==> src/rtl/fabric_ingress_arbiter_if.sv <==
`timescale 1ns/1ps
`default_nettype none
// +----------------------------------------------------------------------------+
// | Module   : fabric_ingress_arbiter_if                                       |
// | Purpose  : Bundles the request/grant and muxed-beat handshake signals      |
// |            shared between the fabric ingress arbiter and its ingress ports.|
// | Modports : master - arbiter side (drives grant, grant_valid, grant_idx,    |
// |                     frame_done, timeout_err)                               |
// |            slave  - port/mux side (drives en, req, beat_valid, beat_ready, |
// |                     beat_last)                                             |
// | Revision : 1.0 - initial release                                           |
// +----------------------------------------------------------------------------+
interface fabric_ingress_arbiter_if #(
  parameter int NUM_PORTS = 24,
  parameter int IDX_WIDTH = $clog2(NUM_PORTS)
);
  logic                 en;
  logic [NUM_PORTS-1:0] req;
  logic [NUM_PORTS-1:0] grant;
  logic                 grant_valid;
  logic [IDX_WIDTH-1:0] grant_idx;
  logic                 beat_valid;
  logic                 beat_ready;
  logic                 beat_last;
  logic                 frame_done;
  logic                 timeout_err;

  modport master (
    input  en, req, beat_valid, beat_ready, beat_last,
    output grant, grant_valid, grant_idx, frame_done, timeout_err
  );

  modport slave (
    output en, req, beat_valid, beat_ready, beat_last,
    input  grant, grant_valid, grant_idx, frame_done, timeout_err
  );
endinterface
`default_nettype wire

==> src/rtl/fabric_ingress_arbiter.sv <==
`timescale 1ns/1ps
`default_nettype none
// +----------------------------------------------------------------------------+
// | Module   : fabric_ingress_arbiter                                          |
// | Purpose  : Frame-granular round-robin arbiter sharing the switch-fabric    |
// |            forwarding pipeline between NUM_PORTS ingress ports. One port   |
// |            is granted at a time and keeps the grant until the last beat of |
// |            its frame is accepted downstream.                               |
// | Ports    : clk_fabric - fabric clock                                       |
// |            rst        - synchronous reset, active high                     |
// |            bus        - fabric_ingress_arbiter_if.master:                  |
// |                         en, req[NUM_PORTS], beat_valid/ready/last (in)     |
// |                         grant[NUM_PORTS], grant_valid, grant_idx,          |
// |                         frame_done, timeout_err (out, all registered)      |
// | Options  : FABRIC_ARB_TIMEOUT_EN - builds a stall watchdog that aborts a   |
// |            grant after TIMEOUT_CYCLES clocks without a beat handshake.     |
// |            Without it timeout_err stays 0 and a stalled grant is held.     |
// | Revision : 1.0 - initial release                                           |
// +----------------------------------------------------------------------------+
module fabric_ingress_arbiter #(
  parameter int NUM_PORTS      = 24,
  parameter int IDX_WIDTH      = $clog2(NUM_PORTS),
  parameter int TIMEOUT_CYCLES = 4096
) (
  input  logic                    clk_fabric,
  input  logic                    rst,
  fabric_ingress_arbiter_if.master bus
);

  typedef enum logic [0:0] {
    IDLE  = 1'b0,
    GRANT = 1'b1
  } state_e;

  state_e               state_q, state_d;
  logic [NUM_PORTS-1:0] grant_q, grant_d;
  logic                 grant_valid_q, grant_valid_d;
  logic [IDX_WIDTH-1:0] grant_idx_q, grant_idx_d;
  logic [IDX_WIDTH-1:0] last_winner_q, last_winner_d;
  logic                 frame_done_q, frame_done_d;
  logic                 timeout_err_q, timeout_err_d;

  logic                 win_found;
  logic [IDX_WIDTH-1:0] win_idx;
  logic                 beat_hs;
  logic                 last_hs;

`ifdef FABRIC_ARB_TIMEOUT_EN
  localparam int STALL_W = (TIMEOUT_CYCLES > 2) ? $clog2(TIMEOUT_CYCLES) : 1;
  localparam logic [STALL_W-1:0] STALL_LIMIT = STALL_W'(TIMEOUT_CYCLES - 1);

  logic [STALL_W-1:0] stall_q, stall_d;
`else
  logic unused_timeout_cfg;
  assign unused_timeout_cfg = (TIMEOUT_CYCLES != 0);
`endif

  // Port index 'off' positions after 'base', wrapped modulo NUM_PORTS.
  // NUM_PORTS need not be a power of two, so the wrap is explicit.
  function automatic logic [IDX_WIDTH-1:0] wrap_idx(
    input logic [IDX_WIDTH-1:0] base,
    input int                   off
  );
    int sum;
    sum = int'(base) + off;
    if (sum >= NUM_PORTS) begin
      sum = sum - NUM_PORTS;
    end
    return IDX_WIDTH'(sum);
  endfunction

  // Round-robin search starting just after the previous winner. Scanning the
  // offsets from farthest to nearest lets the nearest requester overwrite the
  // result, which gives the priority order without an early loop exit. An
  // offset of NUM_PORTS lands back on the previous winner itself, so a lone
  // requester always wins.
  always_comb begin : rr_search
    win_found = 1'b0;
    win_idx   = '0;
    for (int off = NUM_PORTS; off >= 1; off--) begin
      if (bus.req[wrap_idx(last_winner_q, off)]) begin
        win_found = 1'b1;
        win_idx   = wrap_idx(last_winner_q, off);
      end
    end
  end

  assign beat_hs = bus.beat_valid & bus.beat_ready;
  assign last_hs = beat_hs & bus.beat_last;

  always_comb begin : next_state
    state_d       = state_q;
    grant_d       = grant_q;
    grant_valid_d = grant_valid_q;
    grant_idx_d   = grant_idx_q;
    last_winner_d = last_winner_q;
    frame_done_d  = 1'b0;
    timeout_err_d = 1'b0;
`ifdef FABRIC_ARB_TIMEOUT_EN
    stall_d       = stall_q;
`endif

    case (state_q)
      IDLE: begin
        // Beat inputs are deliberately ignored here.
        if (bus.en && win_found) begin
          grant_d          = '0;
          grant_d[win_idx] = 1'b1;
          grant_valid_d    = 1'b1;
          grant_idx_d      = win_idx;
          last_winner_d    = win_idx;
          state_d          = GRANT;
`ifdef FABRIC_ARB_TIMEOUT_EN
          stall_d          = '0;
`endif
        end
      end

      GRANT: begin
        // req and en are not looked at: the grant is frame-atomic.
        if (last_hs) begin
          grant_d       = '0;
          grant_valid_d = 1'b0;
          frame_done_d  = 1'b1;
          state_d       = IDLE;
        end
`ifdef FABRIC_ARB_TIMEOUT_EN
        // A completing frame outranks the watchdog. last_winner keeps the
        // stalled port so it drops to lowest priority next round.
        else if (stall_q == STALL_LIMIT) begin
          grant_d       = '0;
          grant_valid_d = 1'b0;
          timeout_err_d = 1'b1;
          state_d       = IDLE;
        end else if (beat_hs) begin
          stall_d = '0;
        end else begin
          stall_d = stall_q + 1'b1;
        end
`endif
      end

      default: begin
        state_d = IDLE;
      end
    endcase
  end

  always_ff @(posedge clk_fabric) begin
    if (rst) begin
      state_q       <= IDLE;
      grant_q       <= '0;
      grant_valid_q <= 1'b0;
      grant_idx_q   <= '0;
      last_winner_q <= IDX_WIDTH'(NUM_PORTS - 1);
      frame_done_q  <= 1'b0;
      timeout_err_q <= 1'b0;
`ifdef FABRIC_ARB_TIMEOUT_EN
      stall_q       <= '0;
`endif
    end else begin
      state_q       <= state_d;
      grant_q       <= grant_d;
      grant_valid_q <= grant_valid_d;
      grant_idx_q   <= grant_idx_d;
      last_winner_q <= last_winner_d;
      frame_done_q  <= frame_done_d;
      timeout_err_q <= timeout_err_d;
`ifdef FABRIC_ARB_TIMEOUT_EN
      stall_q       <= stall_d;
`endif
    end
  end

  assign bus.grant       = grant_q;
  assign bus.grant_valid = grant_valid_q;
  assign bus.grant_idx   = grant_idx_q;
  assign bus.frame_done  = frame_done_q;
  // Never set without the watchdog, so this flop reduces to a constant 0.
  assign bus.timeout_err = timeout_err_q;

endmodule
`default_nettype wire

==> src/flat_wrapper.sv <==
// flat-port wrapper written by rule: the top's interface ports become plain ports
module fabric_ingress_arbiter_flat 
#(
  parameter int NUM_PORTS      = 24,
  parameter int IDX_WIDTH      = $clog2(NUM_PORTS),
  parameter int TIMEOUT_CYCLES = 4096
)
  (clk_fabric, rst, bus_en, bus_req, bus_beat_valid, bus_beat_ready, bus_beat_last, bus_grant, bus_grant_valid, bus_grant_idx, bus_frame_done, bus_timeout_err);
  fabric_ingress_arbiter_if #(.NUM_PORTS(NUM_PORTS), .IDX_WIDTH(IDX_WIDTH)) bus_i ();
  input  logic clk_fabric;
  input  logic rst;
  input wire logic [$bits(bus_i.en)-1:0] bus_en;
  input wire logic [$bits(bus_i.req)-1:0] bus_req;
  input wire logic [$bits(bus_i.beat_valid)-1:0] bus_beat_valid;
  input wire logic [$bits(bus_i.beat_ready)-1:0] bus_beat_ready;
  input wire logic [$bits(bus_i.beat_last)-1:0] bus_beat_last;
  output wire logic [$bits(bus_i.grant)-1:0] bus_grant;
  output wire logic [$bits(bus_i.grant_valid)-1:0] bus_grant_valid;
  output wire logic [$bits(bus_i.grant_idx)-1:0] bus_grant_idx;
  output wire logic [$bits(bus_i.frame_done)-1:0] bus_frame_done;
  output wire logic [$bits(bus_i.timeout_err)-1:0] bus_timeout_err;
  assign bus_i.en = bus_en;
  assign bus_i.req = bus_req;
  assign bus_i.beat_valid = bus_beat_valid;
  assign bus_i.beat_ready = bus_beat_ready;
  assign bus_i.beat_last = bus_beat_last;
  assign bus_grant = bus_i.grant;
  assign bus_grant_valid = bus_i.grant_valid;
  assign bus_grant_idx = bus_i.grant_idx;
  assign bus_frame_done = bus_i.frame_done;
  assign bus_timeout_err = bus_i.timeout_err;
  fabric_ingress_arbiter #(.NUM_PORTS(NUM_PORTS), .IDX_WIDTH(IDX_WIDTH), .TIMEOUT_CYCLES(TIMEOUT_CYCLES)) u_core (.clk_fabric(clk_fabric), .rst(rst), .bus(bus_i));
endmodule
==> config.mk <==
export PLATFORM = asap7
export DESIGN_NAME = fabric_ingress_arbiter_flat
export DESIGN_NICKNAME = d
export VERILOG_FILES = /design/src/rtl/fabric_ingress_arbiter_if.sv /design/src/rtl/fabric_ingress_arbiter.sv /design/src/flat_wrapper.sv
export SDC_FILE = /design/constraint.sdc
export NUM_CORES = 1
export LEC_CHECK = 0
export BUFFER_PORTS_ARGS = -buffer_cell BUFx2_ASAP7_75t_R
export CORE_ASPECT_RATIO = 0.9
export CORE_MARGIN = 1.5
export CORE_UTILIZATION = 60
export CORNER = WC
export CTS_BUF_LIST = BUFx4_ASAP7_75t_R
export DETAILED_ROUTE_END_ITERATION = 8
export PLACE_DENSITY = 0.87
export SYNTH_ARGS = -nofsm -noshare
export SYNTH_HDL_FRONTEND = slang
export SYNTH_SLANG_ARGS = --single-unit
==> constraint.sdc <==
# times in ps, capacitances in fF
create_clock -name clk_fabric -period 1560 [get_ports clk_fabric]
set_input_delay 78 -clock clk_fabric [delete_from_list [all_inputs] [get_ports clk_fabric]]
set_output_delay 78 -clock clk_fabric [all_outputs]
set_load 3 [all_outputs]
==> asap7_excerpts/config.mk <==
# Excerpt of asap7/config.mk
# The design's config.mk overrides what is set with ?=.
export DONT_USE_CELLS          = *x1p*_ASAP7* *xp*_ASAP7*
export DONT_USE_CELLS          += SDF* ICG*
export IO_PLACER_H             ?= M4
export IO_PLACER_V             ?= M5
export MIN_ROUTING_LAYER       ?= M2
export MIN_CLK_ROUTING_LAYER   ?= M4
export MAX_ROUTING_LAYER       ?= M7
==> asap7_excerpts/tech.lef <==
# Excerpt of asap7/lef/asap7_tech_1x_201209.lef
LAYER M1
  TYPE ROUTING ;
  DIRECTION VERTICAL ;
  PITCH 0.036 ;
  WIDTH 0.018 ;
END M1
LAYER M2
  TYPE ROUTING ;
  DIRECTION HORIZONTAL ;
  WIDTH 0.018 ;
  PITCH 0.045 0.036 ;
END M2
LAYER M3
  TYPE ROUTING ;
  DIRECTION VERTICAL ;
  PITCH 0.036 ;
  WIDTH 0.018 ;
END M3
LAYER M4
  TYPE ROUTING ;
  DIRECTION HORIZONTAL ;
  PITCH 0.048 ;
  WIDTH 0.024 ;
END M4
LAYER M5
  TYPE ROUTING ;
  DIRECTION VERTICAL ;
  PITCH 0.048 ;
  WIDTH 0.024 ;
END M5
LAYER M6
  TYPE ROUTING ;
  DIRECTION HORIZONTAL ;
  PITCH 0.064 ;
  WIDTH 0.032 ;
END M6
LAYER M7
  TYPE ROUTING ;
  DIRECTION VERTICAL ;
  PITCH 0.064 ;
  WIDTH 0.032 ;
  TYPE ROUTING ;
  DIRECTION VERTICAL ;
END M7
# Excerpt of asap7/lef/asap7sc7p5t_28_R_1x_220121a.lef
SITE asap7sc7p5t
  CLASS CORE ;
  SIZE 0.054 BY 0.270 ;
END asap7sc7p5t
==> asap7_excerpts/setRC.tcl <==
# Excerpt of asap7/setRC.tcl
# Resistance in kohm and capacitance in fF, per um of wire. Final timing uses extracted values instead.
set_layer_rc -layer M2 -resistance 4.62311E-02 -capacitance 1.84542E-01
set_layer_rc -layer M3 -resistance 3.63251E-02 -capacitance 1.53955E-01
set_layer_rc -layer M4 -resistance 2.03083E-02 -capacitance 1.89434E-01
set_layer_rc -layer M5 -resistance 1.93005E-02 -capacitance 1.71593E-01
set_layer_rc -layer M6 -resistance 1.18619E-02 -capacitance 1.76146E-01
set_layer_rc -layer M7 -resistance 1.25311E-02 -capacitance 1.47030E-01
set_wire_rc -signal -resistance 3.23151E-02 -capacitance 1.73323E-01
set_wire_rc -clock -resistance 5.13971E-02 -capacitance 1.44549E-01
==> asap7_excerpts/cells.lib <==
/* Excerpt of the cell library that the flow read, with its values unchanged. It holds, for a
   selection of cell families, the type with the most instances after synthesis (run 1). Some cells
   of the worst setup path after layout (run 1) are included. Delay tables are given for some arcs
   of that path, cut to the rows and columns near its slews and loads. The other tables are samples,
   cut to their first index points. Units and nominal conditions, the same in each file, are given
   once. Everything else is left out. */
/* asap7/lib/NLDM/asap7sc7p5t_AO_RVT_SS_nldm_211120.lib.gz */
library (asap7sc7p5t_AO_RVT_SS_nldm_211120) {
  delay_model : table_lookup;
  capacitive_load_unit (1,ff);
  leakage_power_unit : "1pW";
  time_unit : "1ps";
  voltage_unit : "1V";
  nom_temperature : 100;
  nom_voltage : 0.63;
  operating_conditions (PVT_0P63V_100C) {
    process : 1;
    temperature : 100;
    voltage : 0.63;
  }
  lu_table_template (delay_template_7x7_x1) {
    variable_1 : input_net_transition;
    variable_2 : total_output_net_capacitance;
  }
  cell (AO21x1_ASAP7_75t_R) {
    area : 0.08748;
    pin (Y) {
      direction : output;
      function : "(A1 * A2) + (B)";
      timing () {
        related_pin : "A1";
        timing_sense : positive_unate;
        timing_type : combinational;
        cell_fall (delay_template_7x7_x1) {
          index_1 ("10, 20");
          index_2 ("0.72, 1.44");
          values ( \
            "31.0481, 35.7188", \
            "33.9511, 38.566" \
          );
        }
      }
    }
    pin (A1) {
      direction : input;
      capacitance : 0.514506;
    }
    pin (A2) {
      direction : input;
      capacitance : 0.528252;
    }
    pin (B) {
      direction : input;
      capacitance : 0.529141;
    }
  }
}
/* asap7/lib/NLDM/asap7sc7p5t_INVBUF_RVT_SS_nldm_220122.lib.gz */
library (asap7sc7p5t_INVBUF_RVT_SS_nldm_211120) {
  cell (INVx1_ASAP7_75t_R) {
    area : 0.04374;
    leakage_power () {
      value : 707.158;
    }
    pin (Y) {
      direction : output;
      function : "!A";
    }
    pin (A) {
      direction : input;
      capacitance : 0.578766;
    }
  }
}
/* asap7/lib/NLDM/asap7sc7p5t_OA_RVT_SS_nldm_211120.lib.gz */
library (asap7sc7p5t_OA_RVT_SS_nldm_211120) {
  lu_table_template (delay_template_7x7_x1) {
    variable_1 : input_net_transition;
    variable_2 : total_output_net_capacitance;
  }
  power_lut_template (power_template_7x7_x1) {
    variable_1 : input_transition_time;
    variable_2 : total_output_net_capacitance;
  }
  cell (OA211x2_ASAP7_75t_R) {
    area : 0.11664;
    leakage_power () {
      value : 2244.72;
    }
    pin (Y) {
      direction : output;
      function : "(A1 * B * C) + (A2 * B * C)";
      timing () {
        related_pin : "A2";
        timing_sense : positive_unate;
        timing_type : combinational;
        cell_rise (delay_template_7x7_x1) {
          index_1 ("20, 40");
          index_2 ("1.44, 2.88");
          values ( \
            "41.541, 48.0157", \
            "47.8231, 54.2805" \
          );
        }
      }
      internal_power () {
        related_pin : "C";
        when : "(!A1 * A2 * B)";
        rise_power (power_template_7x7_x1) {
          index_1 ("5, 10");
          index_2 ("1.44, 2.88");
          values ( \
            "0.144204, 0.147983", \
            "0.143526, 0.147316" \
          );
        }
      }
    }
    pin (A1) {
      direction : input;
      capacitance : 0.452518;
    }
    pin (A2) {
      direction : input;
      capacitance : 0.481403;
    }
    pin (B) {
      direction : input;
      capacitance : 0.364942;
    }
    pin (C) {
      direction : input;
      capacitance : 0.375156;
    }
  }
}
/* asap7/lib/NLDM/asap7sc7p5t_SIMPLE_RVT_SS_nldm_211120.lib.gz */
library (asap7sc7p5t_SIMPLE_RVT_SS_nldm_211120) {
  lu_table_template (delay_template_7x7_x1) {
    variable_1 : input_net_transition;
    variable_2 : total_output_net_capacitance;
  }
  power_lut_template (power_template_7x7_x1) {
    variable_1 : input_transition_time;
    variable_2 : total_output_net_capacitance;
  }
  cell (NAND2x1_ASAP7_75t_R) {
    area : 0.08748;
    leakage_power () {
      value : 1019.9;
    }
    pin (Y) {
      direction : output;
      function : "(!A) + (!B)";
      timing () {
        related_pin : "A";
        timing_sense : negative_unate;
        timing_type : combinational;
        cell_fall (delay_template_7x7_x1) {
          index_1 ("80, 160, 320");
          index_2 ("1.44, 2.88");
          values ( \
            "28.7459, 37.6811", \
            "36.6375, 48.7152", \
            "45.0014, 62.3365" \
          );
        }
      }
      internal_power () {
        related_pin : "B";
        rise_power (power_template_7x7_x1) {
          index_1 ("5, 10");
          index_2 ("0.72, 1.44");
          values ( \
            "0.154834, 0.159677", \
            "0.148475, 0.154539" \
          );
        }
      }
    }
    pin (A) {
      direction : input;
      capacitance : 0.924899;
    }
    pin (B) {
      direction : input;
      capacitance : 0.924444;
    }
  }
  cell (OR3x1_ASAP7_75t_R) {
    area : 0.08748;
    pin (Y) {
      direction : output;
      function : "(A) + (B) + (C)";
      timing () {
        related_pin : "C";
        timing_sense : positive_unate;
        timing_type : combinational;
        cell_fall (delay_template_7x7_x1) {
          index_1 ("10, 20, 40");
          index_2 ("1.44, 2.88, 5.76, 11.52");
          values ( \
            "49.8127, 58.8612, 74.3498, 102.966", \
            "51.8108, 60.8392, 76.32, 104.954", \
            "55.4759, 64.4735, 79.9924, 108.598" \
          );
        }
      }
    }
    pin (A) {
      direction : input;
      capacitance : 0.549179;
    }
    pin (B) {
      direction : input;
      capacitance : 0.510903;
    }
    pin (C) {
      direction : input;
      capacitance : 0.511424;
    }
  }
}
Yosys cells after proc, flatten, opt, wreduce, memory -nomap -nowiden
Cells that the tools add are included.
{ "totals": {"register_bits": 37, "in_bits": 30, "output_inout_bits": 32, "elab_cells": 246} }
{ "classes": {"add_sub_neg": 48, "order_cmp": 50, "eq_ne": 2, "mux": 132, "n_bitwise": 3, "n_reduce_logical": 5} }
{ "ops": {"columns": ["operator", "count"], "rows": [
  ["5-bit 2-to-1 mux", 48],
  ["5-bit by 6-bit less-than comparator with 1-bit output, second input constant", 25],
  ["6-bit by 5-bit greater-or-equal comparator with 1-bit output, second input constant", 24],
  ["1-bit binary-select mux with 5-bit select", 24],
  ["5-bit by 4-bit subtractor with 5-bit output, second input constant", 24],
  ["5-bit by 5-bit adder with 6-bit output, second input constant", 9],
  ["1-bit 2-to-1 mux", 54],
  ["5-bit by 4-bit adder with 6-bit output, second input constant", 8],
  ["24-bit 2-to-1 mux", 2],
  ["24-bit case mux with 2 select lines", 1],
  ["5-bit by 3-bit adder with 6-bit output, second input constant", 4],
  ["5-bit by 2-bit adder with 6-bit output, second input constant", 2],
  ["5-bit by 1-bit adder with 6-bit output, second input constant", 1],
  ["1-bit demux with 5-bit select", 1],
  ["5-bit by 1-bit greater-or-equal comparator with 1-bit output, second input constant", 1],
  ["1-bit case mux with 2 select lines", 2],
  ["2-bit AND reduction", 2],
  ["1-bit AND", 2],
  ["1-bit logical AND", 2],
  ["2-bit by 1-bit inequality test with 1-bit output, second input constant", 1],
  ["2-bit inequality test, second input constant", 1],
  ["2-bit OR reduction", 1],
  ["1-bit inverter", 1]
]} }

Longest topological paths before layout
Gate-level depths: netlist (run 1).
{ "logic_depth": {"ltp_word": 35, "ltp_mapped": 19, "mapped_depth_nobuf": 14} }

Least setup slack after synthesis (run 1)
OpenSTA, ideal clock, no wires.
{ "synth_timing": {"path_kind": "reg-to-reg", "startpoint": "reg u_core.last_winner_q[1]", "endpoint": "reg u_core.grant_q[12], in the netlist u_core.bus.grant[12]", "setup_time_ps": 8.2, "arrival_ps": 828.4, "required_ps": 1551.8, "slack_ps": 723.4, "stages_incl_launch_ff": 18, "n_path_buf": 3, "period_less_slack_ps": 836.6, "cell_sequence": "DFFHQNx1 > BUFx4f > OR3x2 > AND2x2 > BUFx6f > OR3x1 > OA211x2 > OR3x1 > AND2x2 > AND2x2 > AO22x1 > OA21x2 > OA21x2 > OAI21x1 > AOI221x1 > OA211x2 > AO32x1 > BUFx3"} }
{ "synth_between": {"elab_chain_len": 35, "word_cells_on_any_way": 202, "cone_classes": "add/sub: 48; order compare: 26; eq/ne: 1; mux: 124; reduce/logical: 3"} }
{ "synth_lines": {"columns": ["element", "line", "source"], "rows": [
  ["start: declaration", "fabric_ingress_arbiter.sv:39", "logic [IDX_WIDTH-1:0] last_winner_q, last_winner_d;"],
  ["start signal: assignment", "fabric_ingress_arbiter.sv:155", "last_winner_q <= IDX_WIDTH'(NUM_PORTS - 1);"],
  ["start signal: assignment", "fabric_ingress_arbiter.sv:166", "last_winner_q <= last_winner_d;"],
  ["5-bit by 5-bit adder with 6-bit output", "fabric_ingress_arbiter.sv:65", "sum = int'(base) + off;"],
  ["5-bit by 4-bit subtractor with 5-bit output / 6-bit by 5-bit greater-or-equal comparator with 1-bit output (equally long branches)", "fabric_ingress_arbiter.sv:67, fabric_ingress_arbiter.sv:66", null],
  ["5-bit 2-to-1 mux", "fabric_ingress_arbiter.sv:66", "if (sum >= NUM_PORTS) begin"],
  ["1-bit binary-select mux with 5-bit select", "fabric_ingress_arbiter.sv:81", "if (bus.req[wrap_idx(last_winner_q, off)]) begin"],
  ["1-bit 2-to-1 mux (not written as such)", "fabric_ingress_arbiter.sv:81", null],
  ["5-bit 2-to-1 mux (24 in a row)", "fabric_ingress_arbiter.sv:81", null],
  ["5-bit by 6-bit less-than comparator with 1-bit output (not written as such) / 5-bit by 1-bit greater-or-equal comparator with 1-bit output (equally long branches)", "fabric_ingress_arbiter.sv:108", "grant_d[win_idx] = 1'b1;"],
  ["1-bit logical AND (not written as such)", "fabric_ingress_arbiter.sv:108", null],
  ["1-bit 2-to-1 mux (not written as such)", "fabric_ingress_arbiter.sv:108", null],
  ["1-bit demux with 5-bit select", "fabric_ingress_arbiter.sv:108", null],
  ["24-bit 2-to-1 mux", "fabric_ingress_arbiter.sv:106", "if (bus.en && win_found) begin"],
  ["24-bit case mux with 2 select lines", "fabric_ingress_arbiter.sv:103", "case (state_q)"],
  ["end signal: assignment", "fabric_ingress_arbiter.sv:163", "grant_q <= grant_d;"],
  ["end: declaration", "fabric_ingress_arbiter.sv:36", "logic [NUM_PORTS-1:0] grant_q, grant_d;"]
]} }
Parallel ways exist; a longest one is shown, timed or not. The select of a mux whose other input is x is not followed.
A chain may end at the register's enable or synchronous reset.

Worst setup path after layout (run 1)
{ "layout_timing": {"startpoint": "reg u_core.last_winner_q[0]", "endpoint": "reg u_core.grant_q[1], in the netlist u_core.bus.grant[1]"} }
Same word-level chain as after synthesis.

Use of the excerpt's cells after synthesis (run 1)
{ "synth_cell_usage": {"columns": ["lib_cell", "count", "area_um2"], "rows": [
  ["OA211x2", 81, 9.448],
  ["INVx1", 80, 3.499],
  ["NAND2x1", 73, 6.386],
  ["OR3x1", 73, 6.386],
  ["AO21x1", 61, 5.336],
  ["other types (39)", 565, 69.605],
  ["all cells", 933, 100.660]
]} }

Worst setup path after layout (run 1), arc by arc
Extracted parasitics: loads include the wires, and delays are computed at the effective capacitance, not at the whole load.
{ "layout_path_start": {"path_kind": "reg-to-reg", "launch_clk_at_ps": 80.1} }
{ "layout_arcs": {"columns": ["lib_cell", "arc", "edges", "input_wire_delay_ps", "input_slew_ps", "load_fF", "cell_delay_ps"], "rows": [
  ["DFFHQNx3", "CLK -> QN", "rise -> rise", 0.0, 34.8, 33.79, 184.1],
  ["BUFx5", "A -> Y", "rise -> rise", 10.6, 200.0, 50.57, 135.3],
  ["NAND2x1", "A -> Y", "rise -> fall", 16.2, 173.4, 2.09, 42.9],
  ["OA211x2", "B -> Y", "fall -> fall", 0.3, 48.2, 0.69, 64.5],
  ["OR3x1", "C -> Y", "fall -> fall", 0.1, 22.9, 3.61, 64.9],
  ["AO33x2", "A1 -> Y", "fall -> fall", 0.7, 52.6, 0.71, 67.2],
  ["AO221x1", "C -> Y", "fall -> fall", 0.1, 20.7, 13.45, 114.1],
  ["NAND3x1", "A -> Y", "fall -> rise", 2.6, 153.2, 0.63, 43.9],
  ["OA21x2", "B -> Y", "rise -> rise", 0.0, 48.0, 0.65, 38.6],
  ["OA211x2", "A2 -> Y", "rise -> rise", 0.1, 20.7, 0.45, 37.3],
  ["OA211x2", "B -> Y", "rise -> rise", 0.0, 18.9, 1.27, 41.8],
  ["OAI21x1", "B -> Y", "rise -> fall", 0.1, 21.0, 1.04, 18.0],
  ["AO21x1", "A1 -> Y", "fall -> fall", 0.2, 19.2, 0.48, 32.2],
  ["OA211x2", "C -> Y", "fall -> fall", 0.0, 12.7, 2.58, 62.6],
  ["OR3x1", "B -> Y", "fall -> fall", 0.5, 30.5, 4.53, 71.1],
  ["OAI22x1", "B2 -> Y", "fall -> rise", 0.2, 59.3, 0.60, 30.7]
]} }
{ "layout_path_end": {"arrival_ps": 1161.0, "required_ps": 1614.0, "slack_ps": 453.0} }

==> results.py, run 1 <==
metrics = {
    "run": {
        "maxCapViolCount": 0,
    },
    "worst_setup_path": {
        "cpPeakStageDelay_ps": 184,
        "crit_buf_inv": 1,
        "rr_startpoint": "u_core.last_winner_q[0]",
        "crit_type": "flop to flop",
        "cp_max_fo": 75,
        "cp_slowest_cell": "DFFHQNx3",
        "crit_top_cell": "OA211x2",
        "crit_family": "compound AO/OA/AOI/OAI gates",
        "startpoint_type": "flop",
        "startpoint": "u_core.last_winner_q[0]",
        "reg2reg_depth": 15,
        "worstPathCellList": "BUFx5, NAND2x1, OA211x2, OR3x1, AO33x2, AO221x1, NAND3x1, OA21x2, OA211x2, OA211x2, OAI21x1, AO21x1, OA211x2, OR3x1, OAI22x1",
        "crit_arrival_ps": 1161,
        "r2r-end": "u_core.bus.grant[1]",
        "critPathRequiredTime_ps": 1614,
        "cp-end-kind": "flop",
        "r2r_setup_slack_ps": 453,
    },
    "timing": {
        "drv_slew": 0,
        "fmax_mhz": 903,
        "finalCriticalPeriod_ps": 1107,
        "min_period_over_period_pct": 71.0,
        "worstMarginPinSlew_ps": 247,
        "final.setup.tns_ps": 0,
        "setup_viol": 0,
        "rsz0062_at_grt": "false",
        "slew_headroom_pct": 22.9,
        "final_hold_viol_count": 0,
        "skew_ps": 5.40,
    },
    "drt": {
        "drt_iter0_drc": 366,
        "wl_m2_um": 856,
        "route.m3.wl_mm": 1.32,
        "dr.pass1.iters": 4,
        "via_per_inst": 9.42,
        "routedWlPerCell_um": 2.74,
        "ant_nets": 0,
        "m4WireLength_um": 502,
        "drc_errors": 0,
        "routed_wl_mm": 2.78,
        "vias": 9551,
    },
    "final_layout": {
        "nFillCells": 874,
        "drive_above_1_share_pct": 38.0,
        "seqCellArea_um2": 10.6,
        "diodes": 0,
        "synthToLayoutAreaGrowth_pct": 1.33,
        "multiInputGateArea_um2": 79.5,
        "final_net_count": 953,
    },
    "placed_design": {
        "place_hpwl_mm": 2.17,
        "gp_congestion": 0.705,
        "portBuffers": 60,
    },
    "global_route": {
        "grt_util_all_layers_pct": 12.4,
        "grt_pass1_vias": 7949,
        "grt_start_max_net_pins": 76,
        "grt_pass1_wl_mm": 4.11,
        "grt-ovfl-total": 0,
    },
    "min_path": {
        "hp-start": "rst",
        "hold_path_end": "u_core.bus.grant_idx[0]",
        "whs_path_depth": 2,
        "hp-class": "primary input to flop",
    },
    "yosys": {
        "synth_cell_types": 44,
        "syn_inst": 933,
        "netlist_area_um2": 101,
        "synth_warnings": 1,
        "synth_largest_area_cell": "DFFHQNx1",
        "avgSynthCellArea_um2": 0.108,
        "ys_seq_elements": 36,
        "synth_top_area_share_pct": 10.4,
        "yosysSeqAreaShare_pct": 10.4,
        "synth_nets": 963,
        "synthTopCellsByArea": "DFFHQNx1 (10%), OA211x2 (9.4%), NAND2x1 (6.3%)",
    },
    "clock_network": {
        "htree_num_levels": 2,
        "post_cts_resized": 0,
        "cts_tree": "done",
        "cts_buffer_depth": 2,
        "cts_num_sinks": 36,
        "postCtsSetupBuffers": 0,
        "clk_latency_ps": 81,
        "clk_pin_slew_worst_paths_ps": 35,
        "cts_root_buf": "BUFx4",
        "cts_buffers": 5,
        "post_cts_hold_buffer_count": 0,
    },
    "die": {
        "io_pins": 62,
        "placementRows": 45,
        "die_x_um": 16.7,
        "dieArea_um2": 255,
        "initial_core_util_pct": 60.9,
        "die_h_um": 15.3,
        "core_area_um2": 165,
    },
    "outcome": {
        "status": "complete, no violations",
    },
}
==> cells in the mapped netlist <==
library cell and n:
XOR2x2 3, AO221x1 15, OA21x2 62, OA31x2 5
AO21x1 61, AND5x1 7, AO33x2 4, NOR2x1 32
AND3x1 44, OR3x1 73, OAI22x1 10, INVx3 1
NOR3x1 13, AO22x1 5, AO31x2 5, INVx1 80
AOI21x1 23, OA22x2 5, OAI21x1 32, OA211x2 81
AOI211x1 12, BUFx2 64, TIELOx1 1, NAND3x1 7
BUFx6f 5, DFFHQNx1 36, OR3x2 1, NAND2x2 1
OA221x2 1, NAND2x1 73, BUFx3 11, BUFx4f 1
OR5x1 3, AO32x1 31, OA222x2 2, AOI221x1 3
BUFx12f 2, OR2x2 21, AOI22x1 3, XNOR2x2 11
AO211x2 8, OR4x1 8, AND4x1 9, AND2x2 58
==> sequential cells by signal, summed over array words and instances (netlist names) <==
name,cells
u_core.last_winner_q,5
u_core.state_q,1
u_core.bus.frame_done,1
u_core.bus.grant_idx,4
u_core.bus.grant,24
u_core.bus.grant_valid,1
==> cell type report <==
class | count | area share [%]
inverters | 81 | 3.54
well taps | 90 | 2.57
clock buffers | 5 | 0.500
tie cells | 1 | 0.0429
flip-flops and latches | 36 | 10.4
repair buffers | 66 | 4.76
clock inverters | 3 | 0.214
multi-input cells | 732 | 78.0
==> stage by stage <==
step	util [%]	setup slack (ps)	std cells	hold slack [ps]	instance area [um2]
after CTS	61.7	479	1014	29.6	102
after global placement	61.3	493	1006	77.5	101
final	61.7	453	1014	30.1	102
after floorplan	-	723	933	74.9	101
after detailed placement	61.3	482	1006	77.4	101
after global routing	61.7	442	1014	29.5	102
==> kinds of logic after synthesis <==
kind of cell / after synthesis / share of synthesized area, %
AOI/OAI and AO/OA: 368 / 44.3
and+or+nand+nor: 350 / 32.5
buffers and inverters: 164 / 10.5
DFF: 36 / 10.4
xor gates and xnor gates: 14 / 2.23
other: 1 / 0.0435
==> how the worst max path moves through the flow <==
stage                           end  slack (ps)  depth (start not counted)
2_1_floorplan  u_core.bus.grant[12]         723                         17
5_1_grt         u_core.bus.grant[1]         442                         15
4_1_cts        u_core.bus.grant[16]         479                         13
3_3_place_gp   u_core.bus.grant[21]         493                         13
6_report        u_core.bus.grant[1]         453                         15
3_5_place_dp   u_core.bus.grant[16]         482                         13
==> layout by cell type, fill, tap and decap left out, drive strengths merged, types with 8 or more instances in the layout <==
cell    synthesis  layout
OAI21          32      32
OR3            74      74
XNOR2          11      11
INV            81      84
AOI21          23      23
AO211           8       8
AOI211         12      12
DFFHQN         36      36
OR4             8       8
OR2            21      21
BUF            83      71
AO221          15      15
AO21           61      61
OAI22          10      10
AND4            9       9
NAND2          74      74
OA21           62      62
NOR3           13      13
NOR2           32      32
OA211          81      81
AO32           31      31
AND3           44      44
AND2           58      58
==> routing by layer <==
metal  share of wire, %  vias up  GRT usage (%)
M7                    0        -              0
M1                    -     3434              -
M4                   18      122           3.49
M6                0.072        0              0
M5                  3.7        2           2.38
M2                   31     4881           28.4
M3                   47     1112           25.4
Power of run 1 is not shown: default switching activity piles up to over one toggle a cycle in this logic, so the estimate is an artifact.
==> run 2, diff against run 1 <==
- clock period: 1560 -> 1090 ps (I/O delays scaled with it)
==> run 2 against run 1 <==
Non-clock buffer count increased by 5. Routed wire length decreased by 1.0%. Worst hold slack got worse by 23 ps. Maximum frequency increased by 9.3%. Count of clock-buffer cells in the layout increased by 1. Utilization increased by 0.27 points.
==> results.py, run 2 (synthesis results as in run 1) <==
metrics = {
    "final_layout": {
        "largest_reg_flops": 24,
        "final_common_cell": "OA211x2",
        "multiInputGateArea_um2": 79.5,
        "diodes": 0,
        "nFillCells": 865,
        "stdcell_count": 1019,
        "final_net_count": 958,
        "drive_above_1_share_pct": 38.3,
        "seqCellArea_um2": 10.6,
        "final_cell_mix": "OA211x2 (81), INVx1 (77), NAND2x1 (73), OR3x1 (73), BUFx2 (65)",
        "synthToLayoutAreaGrowth_pct": 1.78,
    },
    "outcome": {
        "status": "complete, no violations",
    },
    "worst_setup_path": {
        "critPathCapture": "u_core.bus.grant[1]",
        "cp.depth": 15,
        "startpoint_type": "flop",
        "crit_type": "flop to flop",
        "critPathRequiredTime_ps": 1145,
        "reg2reg_depth": 15,
        "cp_slowest_cell": "DFFHQNx3",
        "cp-end-kind": "flop",
        "r2r_setup_slack_ps": 77,
        "crit_family": "compound AO/OA/AOI/OAI gates",
        "cpPeakStageDelay_ps": 119,
        "cp_max_fo": 64,
        "crit_buf_inv": 2,
        "crit_arrival_ps": 1068,
        "rr_startpoint": "u_core.last_winner_q[0]",
        "worstPathCellList": "BUFx5, NAND2x1, OA211x2, OR3x1, AO33x2, AO221x1, BUFx2, OA21x2, OA211x2, NAND2x1, OAI21x1, AO211x2, AO21x1, OR3x1, OAI22x1",
        "startpoint": "u_core.last_winner_q[0]",
        "r2r-end": "u_core.bus.grant[1]",
    },
    "drt": {
        "dr.pass1.iters": 4,
        "drt_iter0_drc": 380,
        "routed_wl_mm": 2.75,
        "via_per_inst": 9.37,
        "drc_errors": 0,
        "vias": 9544,
        "routedWlPerCell_um": 2.70,
        "ant_nets": 0,
    },
    "die": {
        "die_h_um": 15.3,
        "core_area_um2": 165,
        "die_x_um": 16.7,
        "dieArea_um2": 255,
        "io_pins": 62,
        "placementRows": 45,
        "initial_core_util_pct": 60.9,
    },
    "timing": {
        "fmax_mhz": 987,
        "setup_viol": 0,
        "worst_slack_ps": 76.9,
        "final.setup.tns_ps": 0,
        "skew_ps": 4.71,
        "slew_headroom_pct": 28.6,
        "min_period_over_period_pct": 92.9,
        "final_hold_viol_count": 0,
        "drv_slew": 0,
        "worstMarginPinSlew_ps": 229,
        "rsz0062_at_grt": "false",
        "finalCriticalPeriod_ps": 1013,
    },
    "clock_network": {
        "post_cts_hold_buffer_count": 0,
        "htree_num_levels": 2,
        "cts_buffers": 5,
        "clk_latency_ps": 80,
        "post_cts_resized": 0,
        "cts_buffer_depth": 2,
        "clk_pin_slew_worst_paths_ps": 32,
        "postCtsSetupBuffers": 0,
        "cts_root_buf": "BUFx4",
        "cts_num_sinks": 36,
        "cts_tree": "done",
    },
    "global_route": {
        "grt_pass1_vias": 7786,
        "grt_pass1_wl_mm": 4.10,
        "grt_util_all_layers_pct": 12.4,
        "grt-ovfl-total": 0,
        "grt_start_max_net_pins": 65,
    },
    "placed_design": {
        "place_inst": 1011,
        "gp_congestion": 0.714,
        "place_hpwl_mm": 2.17,
        "portBuffers": 60,
        "pre_cts_ws_ps": 106,
    },
    "min_path": {
        "hp-start": "rst",
        "hp-class": "primary input to flop",
    },
    "run": {
        "maxCapViolCount": 0,
    },
}
[run 2: how the worst min path moves through the flow]
stage	endpoint	cells past startpoint
after detailed placement	u_core.bus.grant[6]	1
final	u_core.bus.grant_idx[0]	2
after global placement	u_core.bus.grant[3]	1
after floorplan	u_core.bus.grant[0]	1
after CTS	u_core.bus.grant_idx[0]	2
after global routing	u_core.bus.grant_idx[0]	2
[run 2: per-layer routing]
layer	wire length, um	GRT usage [%]
M2	848	29.2
M3	1300	25.0
M4	536	4.39
M5	62	1.36
M6	0	0
M7	0	0
[run 2: metrics by stage]
| stage | hold WS [ps] | utilization, % | instance area (um2) |
|---|---|---|---|
| finish | 6.82 | 62.0 | 102 |
| global route | 4.27 | 62.0 | 102 |
| CTS | 5.17 | 62.0 | 102 |
| detailed placement | 77.8 | 61.5 | 102 |
| global placement | 77.1 | 61.5 | 102 |
| floorplan | 74.9 | - | 101 |
[run 2: area by class of cell]
cell class                      count  share of cell area [%]
Clock inverter                      2                   0.128
Inverter                           81                    3.53
Clock buffer                        6                   0.598
Timing Repair Buffer               71                    5.17
Tap cell                           90                    2.56
Sequential cell                    36                    10.3
Tie cell                            1                  0.0427
Multi-Input combinational cell    732                    77.6
[run 2: worst register-to-register path: cells and delay by family (launching register included)]
kind / cells / stage delay, ps
buffers and inverters: 2 / 163
AND/OR/NAND/NOR: 4 / 234
flip-flops: 1 / 119
AO/OA/AOI/OAI: 9 / 472
Power of run 2 is left out for the same reason.
==> run 3, diff against run 2 <==
- CORE_UTILIZATION: 60 -> 35
- PLACE_DENSITY: 0.87 -> 0.58
==> run 3 against run 2 <==
Sequential share of layout area is 0.12 points lower. First-iteration DRC count is 16% lower. Final cell count is 3.2% higher. Final area is 1.1% higher. Count of clock-buffer cells in the layout stayed put. Clock skew is 0.30 ps higher. Maximum frequency is 1.9% lower. Non-clock buffer count is 5 higher. Die area is 57% higher. Worst hold slack worse by 2.4 ps. Via count is 0.60% lower. Largest cell class unchanged.
==> results.py, run 3 (synthesis results as in run 1) <==
metrics = {
    "final_layout": {
        "synthToLayoutAreaGrowth_pct": 2.94,
        "largest_reg_flops": 24,
        "multiInputGateArea_um2": 79.5,
        "nFillCells": 1464,
        "final_net_count": 963,
        "seqCellArea_um2": 10.6,
        "drive_above_1_share_pct": 38.7,
        "final_cell_mix": "OA211x2 (81), INVx1 (77), NAND2x1 (73), OR3x1 (73), BUFx2 (70)",
        "stdcell_count": 1052,
        "final_common_cell": "OA211x2",
        "diodes": 0,
    },
    "global_route": {
        "grt_pass1_wl_mm": 4.62,
        "grt_util_all_layers_pct": 9.05,
        "grt_start_max_net_pins": 53,
        "grt-ovfl-total": 0,
        "grt_pass1_vias": 7922,
    },
    "clock_network": {
        "cts_num_sinks": 36,
        "post_cts_resized": 0,
        "cts_buffers": 5,
        "cts_buffer_depth": 2,
        "htree_num_levels": 2,
        "clk_latency_ps": 82,
        "post_cts_hold_buffer_count": 0,
        "cts_root_buf": "BUFx4",
        "postCtsSetupBuffers": 0,
        "clk_pin_slew_worst_paths_ps": 34,
        "cts_tree": "done",
    },
    "die": {
        "die_h_um": 19.1,
        "dieArea_um2": 398,
        "die_x_um": 20.9,
        "placementRows": 59,
        "initial_core_util_pct": 35.5,
        "core_area_um2": 284,
        "io_pins": 62,
    },
    "drt": {
        "drt_iter0_drc": 318,
        "vias": 9487,
        "dr.pass1.iters": 5,
        "ant_nets": 0,
        "via_per_inst": 9.02,
        "drc_errors": 0,
        "routedWlPerCell_um": 2.97,
        "routed_wl_mm": 3.12,
    },
    "timing": {
        "rsz0062_at_grt": "false",
        "min_period_over_period_pct": 94.7,
        "worstMarginPinSlew_ps": 224,
        "skew_ps": 5.01,
        "worst_slack_ps": 57.4,
        "finalCriticalPeriod_ps": 1033,
        "final.setup.tns_ps": 0,
        "drv_slew": 0,
        "slew_headroom_pct": 30.1,
        "holdWs_ps": 4.42,
        "setup_viol": 0,
        "fmax_mhz": 968,
        "final_hold_viol_count": 0,
    },
    "placed_design": {
        "place_hpwl_mm": 2.50,
        "portBuffers": 60,
        "place_inst": 1044,
        "gp_congestion": 0.626,
        "pre_cts_ws_ps": 78.2,
    },
    "worst_setup_path": {
        "critPathRequiredTime_ps": 1169,
        "startpoint_type": "flop",
        "cp_max_fo": 27,
        "rr_startpoint": "u_core.last_winner_q[0]",
        "startpoint": "u_core.last_winner_q[0]",
        "crit_arrival_ps": 1112,
        "r2r_setup_slack_ps": 57,
        "crit_type": "flop to flop",
        "cp-end-kind": "flop",
    },
    "min_path": {
        "hp-class": "primary input to flop",
        "hp-start": "rst",
    },
    "outcome": {
        "status": "complete, no violations",
    },
    "run": {
        "maxCapViolCount": 0,
    },
}
run 3: changes by cell type in the layout (fill, tap and decap cells not counted):
cell	previous run	this run
BUFx2	65	70
BUFx3	5	6
INVx3	2	1
BUFx5	1	0
INVx4	0	1
run 3: final cells by class:
type                            count  area share [%]
Clock inverter                      2           0.141
Tie cell                            1          0.0422
Sequential cell                    36            10.2
Inverter                           81            3.49
Timing Repair Buffer               76            5.43
Clock buffer                        6           0.591
Multi-Input combinational cell    732            76.8
Tap cell                          118            3.32
run 3: worst paths after layout:
| path | end | cells after the start |
|---|---|---|
| min | u_core.state_q | 2 |
| max reg2reg | u_core.bus.grant[20] | 15 |
| min reg2reg | u_core.bus.grant[4] | 1 |
| max | u_core.bus.grant[20] | 15 |
run 3: per-stage QoR:
step | instance area (um2) | utilization (%)
after detailed placement | 103 | 36.2
after floorplan | 101 | -
after CTS | 104 | 36.5
final | 104 | 36.5
after global placement | 103 | 36.2
after global routing | 104 | 36.5
run 3: critical path, stage by stage, from the launching register on:
cell,delay [ps]
DFFHQNx3,155
BUFx2,97
NAND2x1,40
OA211x2,64
AOI211x1,54
OA31x2,68
AO32x1,98
AO31x2,72
AO32x1,42
AOI211x1,18
OA21x2,43
OA21x2,38
OAI21x1,23
AOI221x1,61
OA211x2,93
AO32x1,51
run 3: routing by layer:
layer  vias up  global-route usage, %  routed length, um
M5           2                   1.15                 65
M2        5131                   23.4               1240
M6           0                      0                  0
M7           -                      0                  0
M3         832                   16.9               1410
M1        3454                      -                  -
M4          68                   2.45                402
Power of run 3 is left out for the same reason.
